## src/rtl/insn_ctrl_pkg.sv

```systemverilog
// Shared types and constants for the multi-cycle instruction control sequencer.
package insn_ctrl_pkg;

    typedef enum logic [3:0] {
        S_IDLE    = 4'd0,
        S_FETCH   = 4'd1,
        S_DECODE  = 4'd2,
        S_EXEC    = 4'd3,
        S_BR_TGT  = 4'd4,
        S_MEM     = 4'd5,
        S_FP_WAIT = 4'd6,
        S_WB      = 4'd7,
        S_TRAP    = 4'd8
    } state_t;

    localparam int C_LOAD   = 0;
    localparam int C_STORE  = 1;
    localparam int C_OP_IMM = 2;
    localparam int C_OP     = 3;
    localparam int C_BRANCH = 4;
    localparam int C_JAL    = 5;
    localparam int C_JALR   = 6;
    localparam int C_LUI    = 7;
    localparam int C_AUIPC  = 8;
    localparam int C_FP     = 9;

    localparam logic [2:0] F3_BEQ  = 3'b000;
    localparam logic [2:0] F3_BNE  = 3'b001;
    localparam logic [2:0] F3_BLT  = 3'b100;
    localparam logic [2:0] F3_BGE  = 3'b101;
    localparam logic [2:0] F3_BLTU = 3'b110;
    localparam logic [2:0] F3_BGEU = 3'b111;
    localparam logic [2:0] F3_SRX  = 3'b101;

    function automatic logic is_onehot(input logic [9:0] c);
        return (c != 10'd0) && ((c & (c - 10'd1)) == 10'd0);
    endfunction

endpackage

```

## src/rtl/insn_control_fsm_branch_resolve.sv

```systemverilog
// Combinational branch condition resolver: funct3 plus ALU compare flags to taken/illegal.
module branch_resolve
    import insn_ctrl_pkg::*;
(
    input  logic [2:0] i_funct3,
    input  logic       i_eq,
    input  logic       i_ls,
    input  logic       i_lu,
    output logic       o_taken,
    output logic       o_illegal
);

    // Decode branch type; funct3 010/011 have no branch encoding.
    always_comb begin
        o_taken   = 1'b0;
        o_illegal = 1'b0;
        case (i_funct3)
            F3_BEQ:  o_taken = i_eq;
            F3_BNE:  o_taken = !i_eq;
            F3_BLT:  o_taken = i_ls;
            F3_BGE:  o_taken = !i_ls;
            F3_BLTU: o_taken = i_lu;
            F3_BGEU: o_taken = !i_lu;
            default: o_illegal = 1'b1;
        endcase
    end

endmodule

```

## src/rtl/insn_control_fsm.sv

```systemverilog
// Multi-cycle instruction control sequencer: fetch/decode/execute/memory/writeback
// with explicit handshakes and write enables, plus a retired-instruction counter.
module insn_control_fsm
    import insn_ctrl_pkg::*;
#(
    parameter int XLEN        = 64,
    parameter bit FP_EN       = 1'b1,
    parameter int MEM_TIMEOUT = 16
) (
    input  logic            clk,
    input  logic            rst_n,
    input  logic [31:0]     insn,
    input  logic [9:0]      code,
    input  logic            EQ,
    input  logic            LS,
    input  logic            LU,
    input  logic            imem_ready,
    input  logic            dmem_ready,
    input  logic            fpu_done,
    output logic            imem_req,
    output logic            dmem_req,
    output logic            mem_we,
    output logic            addr_sel,
    output logic            pc_alu_sel,
    output logic            sub_sra,
    output logic            pc_next_sel,
    output logic            pc_we,
    output logic            rd_we,
    output logic            fpu_start,
    output logic            trap,
    output logic [XLEN-1:0] instret
);

    localparam int             CW       = $clog2(MEM_TIMEOUT) + 1;
    localparam logic [CW-1:0]  CNT_LAST = CW'(MEM_TIMEOUT - 1);

    state_t        r_state;
    state_t        w_state_nxt;
    logic [2:0]    r_funct3;
    logic          r_bit30;
    logic [9:0]    r_code;
    logic [CW-1:0] r_mem_cnt;
    logic          r_pc_we;
    logic          w_taken;
    logic          w_br_illegal;
    logic          w_illegal;
    logic          w_sub;
    logic          w_store_done;

    branch_resolve u_branch_resolve (
        .i_funct3  (r_funct3),
        .i_eq      (EQ),
        .i_ls      (LS),
        .i_lu      (LU),
        .o_taken   (w_taken),
        .o_illegal (w_br_illegal)
    );

    assign w_illegal = !is_onehot(r_code)
                     | (r_code[C_BRANCH] & w_br_illegal)
                     | (r_code[C_FP] & !FP_EN);
    assign w_sub = r_code[C_BRANCH]
                 | (r_code[C_OP] & r_bit30)
                 | (r_code[C_OP_IMM] & (r_funct3 == F3_SRX) & r_bit30);

    // A store retires in the cycle its ready arrives, so that pc_we is not registered.
    assign w_store_done = (r_state == S_MEM) & dmem_ready & r_code[C_STORE];
    assign pc_we        = r_pc_we | w_store_done;

    // Next-state selection.
    always_comb begin
        w_state_nxt = S_TRAP;
        case (r_state)
            S_IDLE:    w_state_nxt = S_FETCH;
            S_FETCH:   w_state_nxt = imem_ready ? S_DECODE : S_FETCH;
            S_DECODE:  w_state_nxt = w_illegal ? S_TRAP : S_EXEC;
            S_EXEC: begin
                if (r_code[C_BRANCH]) begin
                    w_state_nxt = S_BR_TGT;
                end else if (r_code[C_LOAD] | r_code[C_STORE]) begin
                    w_state_nxt = S_MEM;
                end else if (r_code[C_FP]) begin
                    w_state_nxt = S_FP_WAIT;
                end else begin
                    w_state_nxt = S_WB;
                end
            end
            S_BR_TGT:  w_state_nxt = S_FETCH;
            S_MEM: begin
                if (dmem_ready) begin
                    w_state_nxt = r_code[C_STORE] ? S_FETCH : S_WB;
                end else if (r_mem_cnt == CNT_LAST) begin
                    w_state_nxt = S_TRAP;
                end else begin
                    w_state_nxt = S_MEM;
                end
            end
            S_FP_WAIT: w_state_nxt = fpu_done ? S_WB : S_FP_WAIT;
            S_WB:      w_state_nxt = S_FETCH;
            S_TRAP:    w_state_nxt = S_TRAP;
            default:   w_state_nxt = S_TRAP;
        endcase
    end

    // State, latched instruction fields and Moore outputs decoded from the entered state.
    always_ff @(posedge clk or negedge rst_n) begin
        if (!rst_n) begin
            r_state     <= S_IDLE;
            r_funct3    <= 3'd0;
            r_bit30     <= 1'b0;
            r_code      <= 10'd0;
            r_mem_cnt   <= '0;
            imem_req    <= 1'b0;
            dmem_req    <= 1'b0;
            mem_we      <= 1'b0;
            addr_sel    <= 1'b0;
            pc_alu_sel  <= 1'b0;
            sub_sra     <= 1'b0;
            pc_next_sel <= 1'b0;
            r_pc_we     <= 1'b0;
            rd_we       <= 1'b0;
            fpu_start   <= 1'b0;
            trap        <= 1'b0;
        end else begin
            r_state <= w_state_nxt;
            if ((r_state == S_FETCH) && imem_ready) begin
                r_funct3 <= insn[14:12];
                r_bit30  <= insn[30];
                r_code   <= code;
            end else begin
                r_funct3 <= r_funct3;
                r_bit30  <= r_bit30;
                r_code   <= r_code;
            end
            if (r_state != S_MEM) begin
                r_mem_cnt <= '0;
            end else begin
                r_mem_cnt <= r_mem_cnt + CW'(1);
            end
            imem_req    <= (w_state_nxt == S_FETCH);
            dmem_req    <= (w_state_nxt == S_MEM);
            addr_sel    <= (w_state_nxt == S_MEM);
            mem_we      <= (w_state_nxt == S_MEM) & r_code[C_STORE];
            pc_alu_sel  <= ((w_state_nxt == S_EXEC) & (r_code[C_JAL] | r_code[C_AUIPC]))
                         | (w_state_nxt == S_BR_TGT);
            sub_sra     <= (w_state_nxt == S_EXEC) & w_sub;
            fpu_start   <= (w_state_nxt == S_EXEC) & r_code[C_FP];
            pc_next_sel <= ((w_state_nxt == S_BR_TGT) & w_taken)
                         | ((w_state_nxt == S_WB) & (r_code[C_JAL] | r_code[C_JALR]));
            r_pc_we     <= (w_state_nxt == S_BR_TGT) | (w_state_nxt == S_WB);
            rd_we       <= (w_state_nxt == S_WB);
            trap        <= (w_state_nxt == S_TRAP);
        end
    end

    // Retired-instruction counter, wraps naturally.
    always_ff @(posedge clk or negedge rst_n) begin
        if (!rst_n) begin
            instret <= '0;
        end else if (pc_we) begin
            instret <= instret + XLEN'(1);
        end else begin
            instret <= instret;
        end
    end

endmodule
```

## config.mk

```make
export PLATFORM = asap7
export DESIGN_NAME = insn_control_fsm
export DESIGN_NICKNAME = d
export VERILOG_FILES = /design/src/rtl/insn_ctrl_pkg.sv /design/src/rtl/insn_control_fsm_branch_resolve.sv /design/src/rtl/insn_control_fsm.sv
export SDC_FILE = /design/constraint.sdc
export NUM_CORES = 1
export LEC_CHECK = 0
export ABC_AREA = 1
export BUFFER_PORTS_ARGS = -buffer_cell BUFx3_ASAP7_75t_R
export CAP_MARGIN = 15
export CORE_ASPECT_RATIO = 1.75
export CORE_MARGIN = 2
export CORE_UTILIZATION = 40
export CORNER = TC
export DETAILED_ROUTE_END_ITERATION = 8
export PLACE_DENSITY = 0.7
export SLEW_MARGIN = 30
export SYNTH_ARGS = -nofsm -noshare
export SYNTH_HDL_FRONTEND = slang
export SYNTH_SLANG_ARGS = --single-unit
```

## constraint.sdc

```tcl
# times in ps, capacitances in fF
create_clock -name clk -period 430 [get_ports clk]
set_input_delay 0 -clock clk [delete_from_list [all_inputs] [get_ports clk]]
set_output_delay 0 -clock clk [all_outputs]
set_load 0.5 [all_outputs]
```

==> flow_summary.yaml, run 1 <==
cells_and_area:
  drive_gt1_share_pct: 34.55
  layout.cells.non_filler: 930
  nNetsFinal: 841
  syn2layout_area_growth_pct: 30.68
  num_antenna_cells: 0
power:
  powerDensity_nw_per_um2: 6285
  p_leak_uw: 0.08047
  netSwitchingFraction_pct: 34.09
  power.switching_uw: 213.1
  internal_power_uw: 412.1
  p_seq_share_pct: 42.4
  pwr-share-comb_pct: 30.4
  peakVddDrop_uv: 2546
  clkPwrFrac_pct: 27.2
drt:
  first_pass_iters: 4
  wl_per_cell_um: 1.782
  drtAntennaViolNets: 0
  drc_errors: 0
  drt-initial-drc-count: 55
  vias_per_cell: 5.691
  wl_um: 1657
  num_vias: 5293
clock_tree:
  cts_root_buffer: "BUFx4"
  htree_levels: 3
  cts_sinks: 96
  path_clk_slew_ps: 27
  cts-buffers-inserted: 9
  cts_tree: "done"
  cts_buffer_depth: 2
  clock_latency_ps: 66
critical_path:
  r2r_cells: 11
  critPathKind: "flop to flop"
  crit_path_end_kind: "flop"
  worstSetupStartpointType: "flop"
  r2r_start: "r_code[1]"
  crit_path_cell_trace: "NAND2x2 -> NOR2x1 -> NAND2x1 -> NOR2x1 -> AOI21x1 -> NOR2x1 -> AND2x2 -> AOI21x1 -> NAND3x1 -> OAI21x1 -> BUFx2"
  r2r_end: "pc_next_sel"
  cp.buffers_inverters: 1
  cp_top_family: "simple AND/OR/NAND/NOR gates"
  reg2reg_slack_ps: 54
  cpMaxStageDelayCell: "DFFASRHQNx1"
  path_max_fanout: 6
  crit_arrival_ps: 425
  crit_top_cell: "NOR2x1"
  max_stage_delay_ps: 98
  cp.required_ps: 479
synthesis:
  synthCells: 525
  synth.area.top_cells: "DFFASRHQNx1 (48%), XOR2x2 (8.0%), NOR2x1 (6.7%), INVx1 (6.0%), NAND2x1 (4.5%)"
  postSynthAreaPerCell_um2: 0.1450
  ys.flop_type: "DFFASRHQNx1"
  yosysWarnings: 1
  ys_ff_latch: 96
  synth_cell_types: 35
  ys_async_sr_fraction_pct: 100.0
  synth_top_area_cell: "DFFASRHQNx1"
  yosysTopAreaCellShare_pct: 47.80
  synth_area_um2: 76.14
  ys_seq_area_share_pct: 47.80
job:
  drv_cap: 0
outcome:
  status: "complete, no violations"
timing:
  skew_ps: 4.987
  fin_crit_sh_pct: 87.55
  slew_viol_final: 0
  relSlewSlack_pct: 52.85
  tns_ps: 0
  fmax_mhz: 2656
  hold_viol_final: 0
  finalSetupViolCount: 0
  rsz0062_at_grt: "no"
  worstMarginPinSlew_ps: 150.9
  period_minus_slack_ps: 376.5
worst_hold_path:
  whs_endpoint: "pc_next_sel"
  hp-class: "primary input to flop"
  hold_depth: 6
  worst_hold_startpoint: "EQ"
floorplan:
  die_w_um: 14.43
  core_area_um2: 187.6
  row_count: 67
  initial_core_util_pct: 40.59
  die_area_um2: 321.1
  die_h_um: 22.25
  boundaryPins: 125
placed_design:
  placed_cells: 846
  io_buffer_count: 96
  gp_congestion: 0.5680
  dp_hpwl_um: 1295
global_routing:
  overflow: 0
  grt_max_degree: 70
  grt.total_usage_pct: 6.298
  grt_pass1_vias: 5308
  grt_pass1_wl_um: 2640
-- synthesized netlist by cell type (all sizes together), types with 9 or more instances --
| cell | count |
|---|---|
| DFFASRHQN | 96 |
| NAND2 | 42 |
| OR3 | 9 |
| AND2 | 18 |
| AO21 | 17 |
| AND4 | 9 |
| NOR2 | 61 |
| NAND3 | 10 |
| XOR2 | 41 |
| AND3 | 38 |
| INV | 112 |
| OA21 | 12 |
| AOI21 | 20 |
-- worst reg2reg max path: stages (launching register included) --
cell         delay (ps)
DFFASRHQNx1          98
NAND2x2              39
NOR2x1               28
NAND2x1              29
NOR2x1               18
AOI21x1              16
NOR2x1               20
AND2x2               27
AOI21x1              23
NAND3x1              24
OAI21x1              18
BUFx2                20
-- cell families (layout without fill, tap and decap cells) --
logic type / after synthesis / after routing / share of synthesized area (%)
AND/OR/NAND/NOR: 202 / 202 / 26.54
buffers and inverters: 120 / 296 / 7.373
AO/OA/AOI/OAI: 63 / 63 / 9.115
other: 1 / 96 / 0.05745
XOR/XNOR: 43 / 43 / 9.115
flip-flops: 96 / 96 / 47.80
-- sequential cells by signal (all words and copies together) (netlist names), 3 cells and up --
name and count:
r_code 10, r_funct3 3, r_mem_cnt 5, r_state 4
instret 64
-- layout make-up --
type / instances / area (um^2)
Tap cell: 134 / 3.907
Timing Repair Buffer: 168 / 13.87
Clock buffer: 15 / 1.968
Fill cell: 935 / 88.06
Tie cell: 96 / 4.199
Multi-Input combinational cell: 308 / 34.09
Inverter: 112 / 5.001
Sequential cell: 96 / 36.39
Clock inverter: 1 / 0.07290
-- per-layer routing --
layer	routed length (um)	track usage, %	up-vias
M3	959	14.97	290
M2	512	11.20	2896
M1	-	-	2058
M5	37	1.599	0
M4	147	2.395	49
M7	0	0	-
M6	0	0	0
-- how the worst max path moves through the flow --
stage,cells after the start,to,slack (ps),start
3_3_place_gp,10,r_pc_we,75,r_code[1]
4_1_cts,11,pc_next_sel,54,r_code[1]
3_5_place_dp,10,r_pc_we,68,r_code[1]
5_1_grt,11,pc_next_sel,36,r_code[1]
2_1_floorplan,9,instret[21],105,r_state[0]
6_report,11,pc_next_sel,54,r_code[1]
-- repair_timing --
action / 4_1_cts / 5_1_grt
endpoints found under the hold margin: 86 / 4
hold buffers: 65 / 3
setup buffers: 0 / 0
-- stage by stage --
stage	hold slack, ps	util [%]	cell area (um^2)	setup slack, ps	total power, uW
6_report	5.318	53.05	99.49	53.52	625.3
5_1_grt	2.452	53.05	99.49	36.06	648.0
4_1_cts	0.7076	52.93	99.28	54.14	625.3
3_5_place_dp	26.08	49.26	92.39	67.74	425.5
3_3_place_gp	25.99	49.26	92.39	74.71	422.0
2_1_floorplan	-21.16	-	80.29	104.7	387.5
-- power groups by stage --
| stage | combinational, uW | sequential [uW] | clock (uW) |
|---|---|---|---|
| 5_1_grt | 200 | 267 | 181 |
| 4_1_cts | 188 | 265 | 172 |
| 3_5_place_dp | 154 | 272 | 0 |
| 2_1_floorplan | 124 | 263 | 0 |
| 6_report | 190 | 265 | 170 |
| 3_3_place_gp | 151 | 271 | 0 |
-- placed cells by master, fill, tap and decap left out, types with 6 or more instances in the layout --
cell | Yosys | routed
AND2x2 | 16 | 16
AND3x1 | 36 | 36
AND4x1 | 8 | 8
AO21x1 | 17 | 17
AOI21x1 | 20 | 20
BUFx2 | 6 | 67
BUFx3 | 2 | 99
BUFx4 | 0 | 9
BUFx8 | 0 | 7
DFFASRHQNx1 | 96 | 96
INVx1 | 105 | 105
INVx2 | 7 | 7
NAND2x1 | 39 | 39
NAND3x1 | 9 | 9
NOR2x1 | 58 | 58
NOR3x1 | 7 | 7
OA21x2 | 12 | 12
OAI21x1 | 6 | 6
OR3x1 | 9 | 9
OR4x1 | 6 | 6
TIEHIx1 | 1 | 96
XOR2x2 | 38 | 38
No activity file was read; power rests on OpenSTA's default activity.
==> run 2, diff against run 1 <==
Settings changed: ABC_AREA 1 to 0.
Clock period 430 ps to 371 ps, I/O delays scaled along.
==> run 2 against run 1 <==
The run now ends with setup timing unresolved. Setup slack worse by 56 ps. Critical path depth down 4. Non-clock buffer count up 37. Via count up 0.79%. Utilization up 2.8 points. Register-to-register slack worse by 56 ps. Sequential power down 22%. Area after synthesis down 7.9%. Largest cell class unchanged. Highest routed layer unchanged.
==> flow_summary.yaml, run 2 <==
cells_and_area:
  regMostFlops: "instret"
  syn2layout_area_growth_pct: 36.81
  reg_top3: "instret x64, r_code x10, r_mem_cnt x5"
  mostFrequentLayoutCell: "BUFx3"
  mostFrequentLayoutCells: "BUFx3 (139), DFFASRHQNx1 (96), TIEHIx1 (96)"
  largest_reg_flops: 64
  nNetsFinal: 813
  drive_gt1_share_pct: 39.45
  fin_area_um2: 95.91
  num_antenna_cells: 0
drt:
  wl_um: 1577
  wl_per_cell_um: 1.760
  drt-initial-drc-count: 86
  drtAntennaViolNets: 0
  vias_per_cell: 5.954
  num_vias: 5335
  drc_errors: 0
  first_pass_iters: 3
floorplan:
  boundaryPins: 125
  die_h_um: 21.51
  initial_core_util_pct: 40.83
  die_area_um2: 301.3
  die_w_um: 14.01
  core_area_um2: 171.7
  row_count: 64
clock_tree:
  cts_sinks: 96
  cts_buffer_depth: 2
  clock_latency_ps: 67
  htree_levels: 3
  cts-buffers-inserted: 9
  path_clk_slew_ps: 29
  cts_root_buffer: "BUFx4"
  cts_tree: "done"
global_routing:
  grt_pass1_vias: 5116
  grt.total_usage_pct: 6.469
  overflow: 0
  grt_max_degree: 64
  grt_pass1_wl_um: 2547
timing:
  skew_ps: 5.443
  fmax_mhz: 2674
  worstMarginPinSlew_ps: 104.9
  slew_viol_final: 0
  relSlewSlack_pct: 67.22
  fin_crit_sh_pct: 100.8
  finalSetupViolCount: 1
  hold_viol_final: 0
  fin_ws_ps: -2.930
  rsz0062_at_grt: "yes"
  period_minus_slack_ps: 373.9
  tns_ps: -2.930
critical_path:
  path_max_fanout: 4
  cp.required_ps: 420
  cp_top_family: "simple AND/OR/NAND/NOR gates"
  r2r_start: "instret[10]"
  critPathKind: "flop to flop"
  crit_path_start: "instret[10]"
  max_stage_delay_ps: 65
  cp.buffers_inverters: 1
  crit_path_end_kind: "flop"
  crit_arrival_ps: 423
  cpMaxStageDelayCell: "DFFASRHQNx1"
  worstSetupStartpointType: "flop"
  crit_path_cell_trace: "OR5x1 -> OR4x1 -> BUFx3 -> OR5x1 -> OR3x1 -> OR4x1 -> XNOR2x2"
synthesis:
  yosysWarnings: 1
  synth_xor_area_share_pct: 9.172
  ys_seq_area_share_pct: 51.91
  synth_area_um2: 70.10
  ys.flop_type: "DFFASRHQNx1"
  ys_top_cells_by_count: "DFFASRHQNx1 (96), INVx1 (84), OR3x1 (38), XNOR2x2 (35), NOR2x1 (30)"
  yosys.area_share.simple_pct: 21.03
  ys_ff_latch: 96
  ys_async_sr_fraction_pct: 100.0
  postSynthAreaPerCell_um2: 0.1514
  yosysTopAreaCellShare_pct: 51.91
  synth_comb_area_leader: "simple AND/OR/NAND/NOR gates"
  synth_top_area_cell: "DFFASRHQNx1"
  synthAdderAreaFrac_pct: 0
  synth.area.top_cells: "DFFASRHQNx1 (52%), XNOR2x2 (8.0%), INVx1 (5.2%), OR3x1 (4.7%), OR4x1 (3.9%)"
  synth-compound-area-share_pct: 11.29
  synthMostInstantiatedCell: "DFFASRHQNx1"
  synth_cell_types: 32
  synthCells: 463
placed_design:
  postPlaceCellArea_um2: 89.13
  io_buffer_count: 96
  dp_hpwl_um: 1216
  gp_congestion: 0.5582
worst_hold_path:
  worst_hold_startpoint: "imem_ready"
  hp-class: "primary input to flop"
power:
  pwr-share-comb_pct: 7.4
  total_power_uw: 401.6
  clkPwrFrac_pct: 41.3
  powerDensity_nw_per_um2: 4187
  peakVddDrop_uv: 1792
  power.switching_uw: 119.6
  p_leak_uw: 0.08745
  netSwitchingFraction_pct: 29.78
  internal_power_uw: 281.9
  p_seq_share_pct: 51.3
job:
  drv_cap: 0
outcome:
  status: "finished with violations"
  violations: "setup timing"
## run 2: cell types whose count changed after synthesis, moves of 21 or more
cell	before	now
XOR2x2	38	4
XNOR2x2	2	35
NAND2x1	39	9
OR3x1	9	38
NOR2x1	58	30
AND3x1	36	13
INVx1	105	84
OR4x1	6	27
## run 2: final timing paths
| check | end | slack, ps | cells past startpoint |
|---|---|---|---|
| max in group asynchronous | mem_we | 310 | 7 |
| min in group asynchronous | instret[42] | 15 | 6 |
| setup / recovery | instret[38] | -3 | 7 |
| setup reg to reg | instret[38] | -3 | 7 |
| hold reg to reg | instret[53] | 61 | 1 |
| hold / removal | addr_sel | 5 | 4 |
## run 2: kinds of logic (layout without fill, tap and decap cells)
family / count (synthesis) / after routing
compound gates: 73 / 73
xor+xnor: 40 / 40
buf+inv: 95 / 305
flops: 96 / 96
other cells: 1 / 96
simple gates: 158 / 158
## run 2: what timing repair did
action | in CTS | in global routing
hold buffers | 62 | 2
gates cloned | 0 | 0
setup buffers | 0 | 4
hold endpoints to repair | 82 | 6
pin swaps | 4 | 7
endpoints found under the setup margin | 5 | 16
## run 2: tightest hold or removal path: stages
cell	delay (ps)
BUFx3	14
AO32x1	27
AOI221x1	24
AND3x1	21
## run 2: metal layers
layer	global-route usage, %	wire length, um	up-vias	part of all wire, %
M7	0	0	-	0
M6	0	0	0	0
M5	2.048	55	0	3.5
M4	2.595	156	63	9.9
M3	14.52	859	293	54
M2	12.11	505	2937	32
M1	-	-	2042	-
## run 2: final cells by class
class / count / area [um^2]
fill: 914 / 75.79
sequential: 96 / 36.39
multi-input combinational: 271 / 29.10
timing repair buffer: 205 / 17.22
tie: 96 / 4.199
tap: 128 / 3.732
inverter: 84 / 3.674
clock buffer: 12 / 1.239
clock inverter: 4 / 0.3499
## run 2: power by group through the flow
stage	combinational (uW)	clock, uW	sequential [uW]
4_1_cts	28.9	169	206
3_5_place_dp	19.8	0	213
2_1_floorplan	7.93	0	213
5_1_grt	32.0	178	206
6_report	29.8	166	206
3_3_place_gp	19.6	0	213
## run 2: per-stage QoR
step                utilization [%]  cells  hold slack [ps]  worst slack, ps
detailed placement            51.91    812            23.42           -1.335
global route                  55.86    896            3.290           -9.926
CTS                           55.53    890           0.9275           -4.104
global placement              51.91    812            23.25            2.650
finish                        55.86    896            4.574           -2.930
floorplan                         -    558           -21.16            4.946
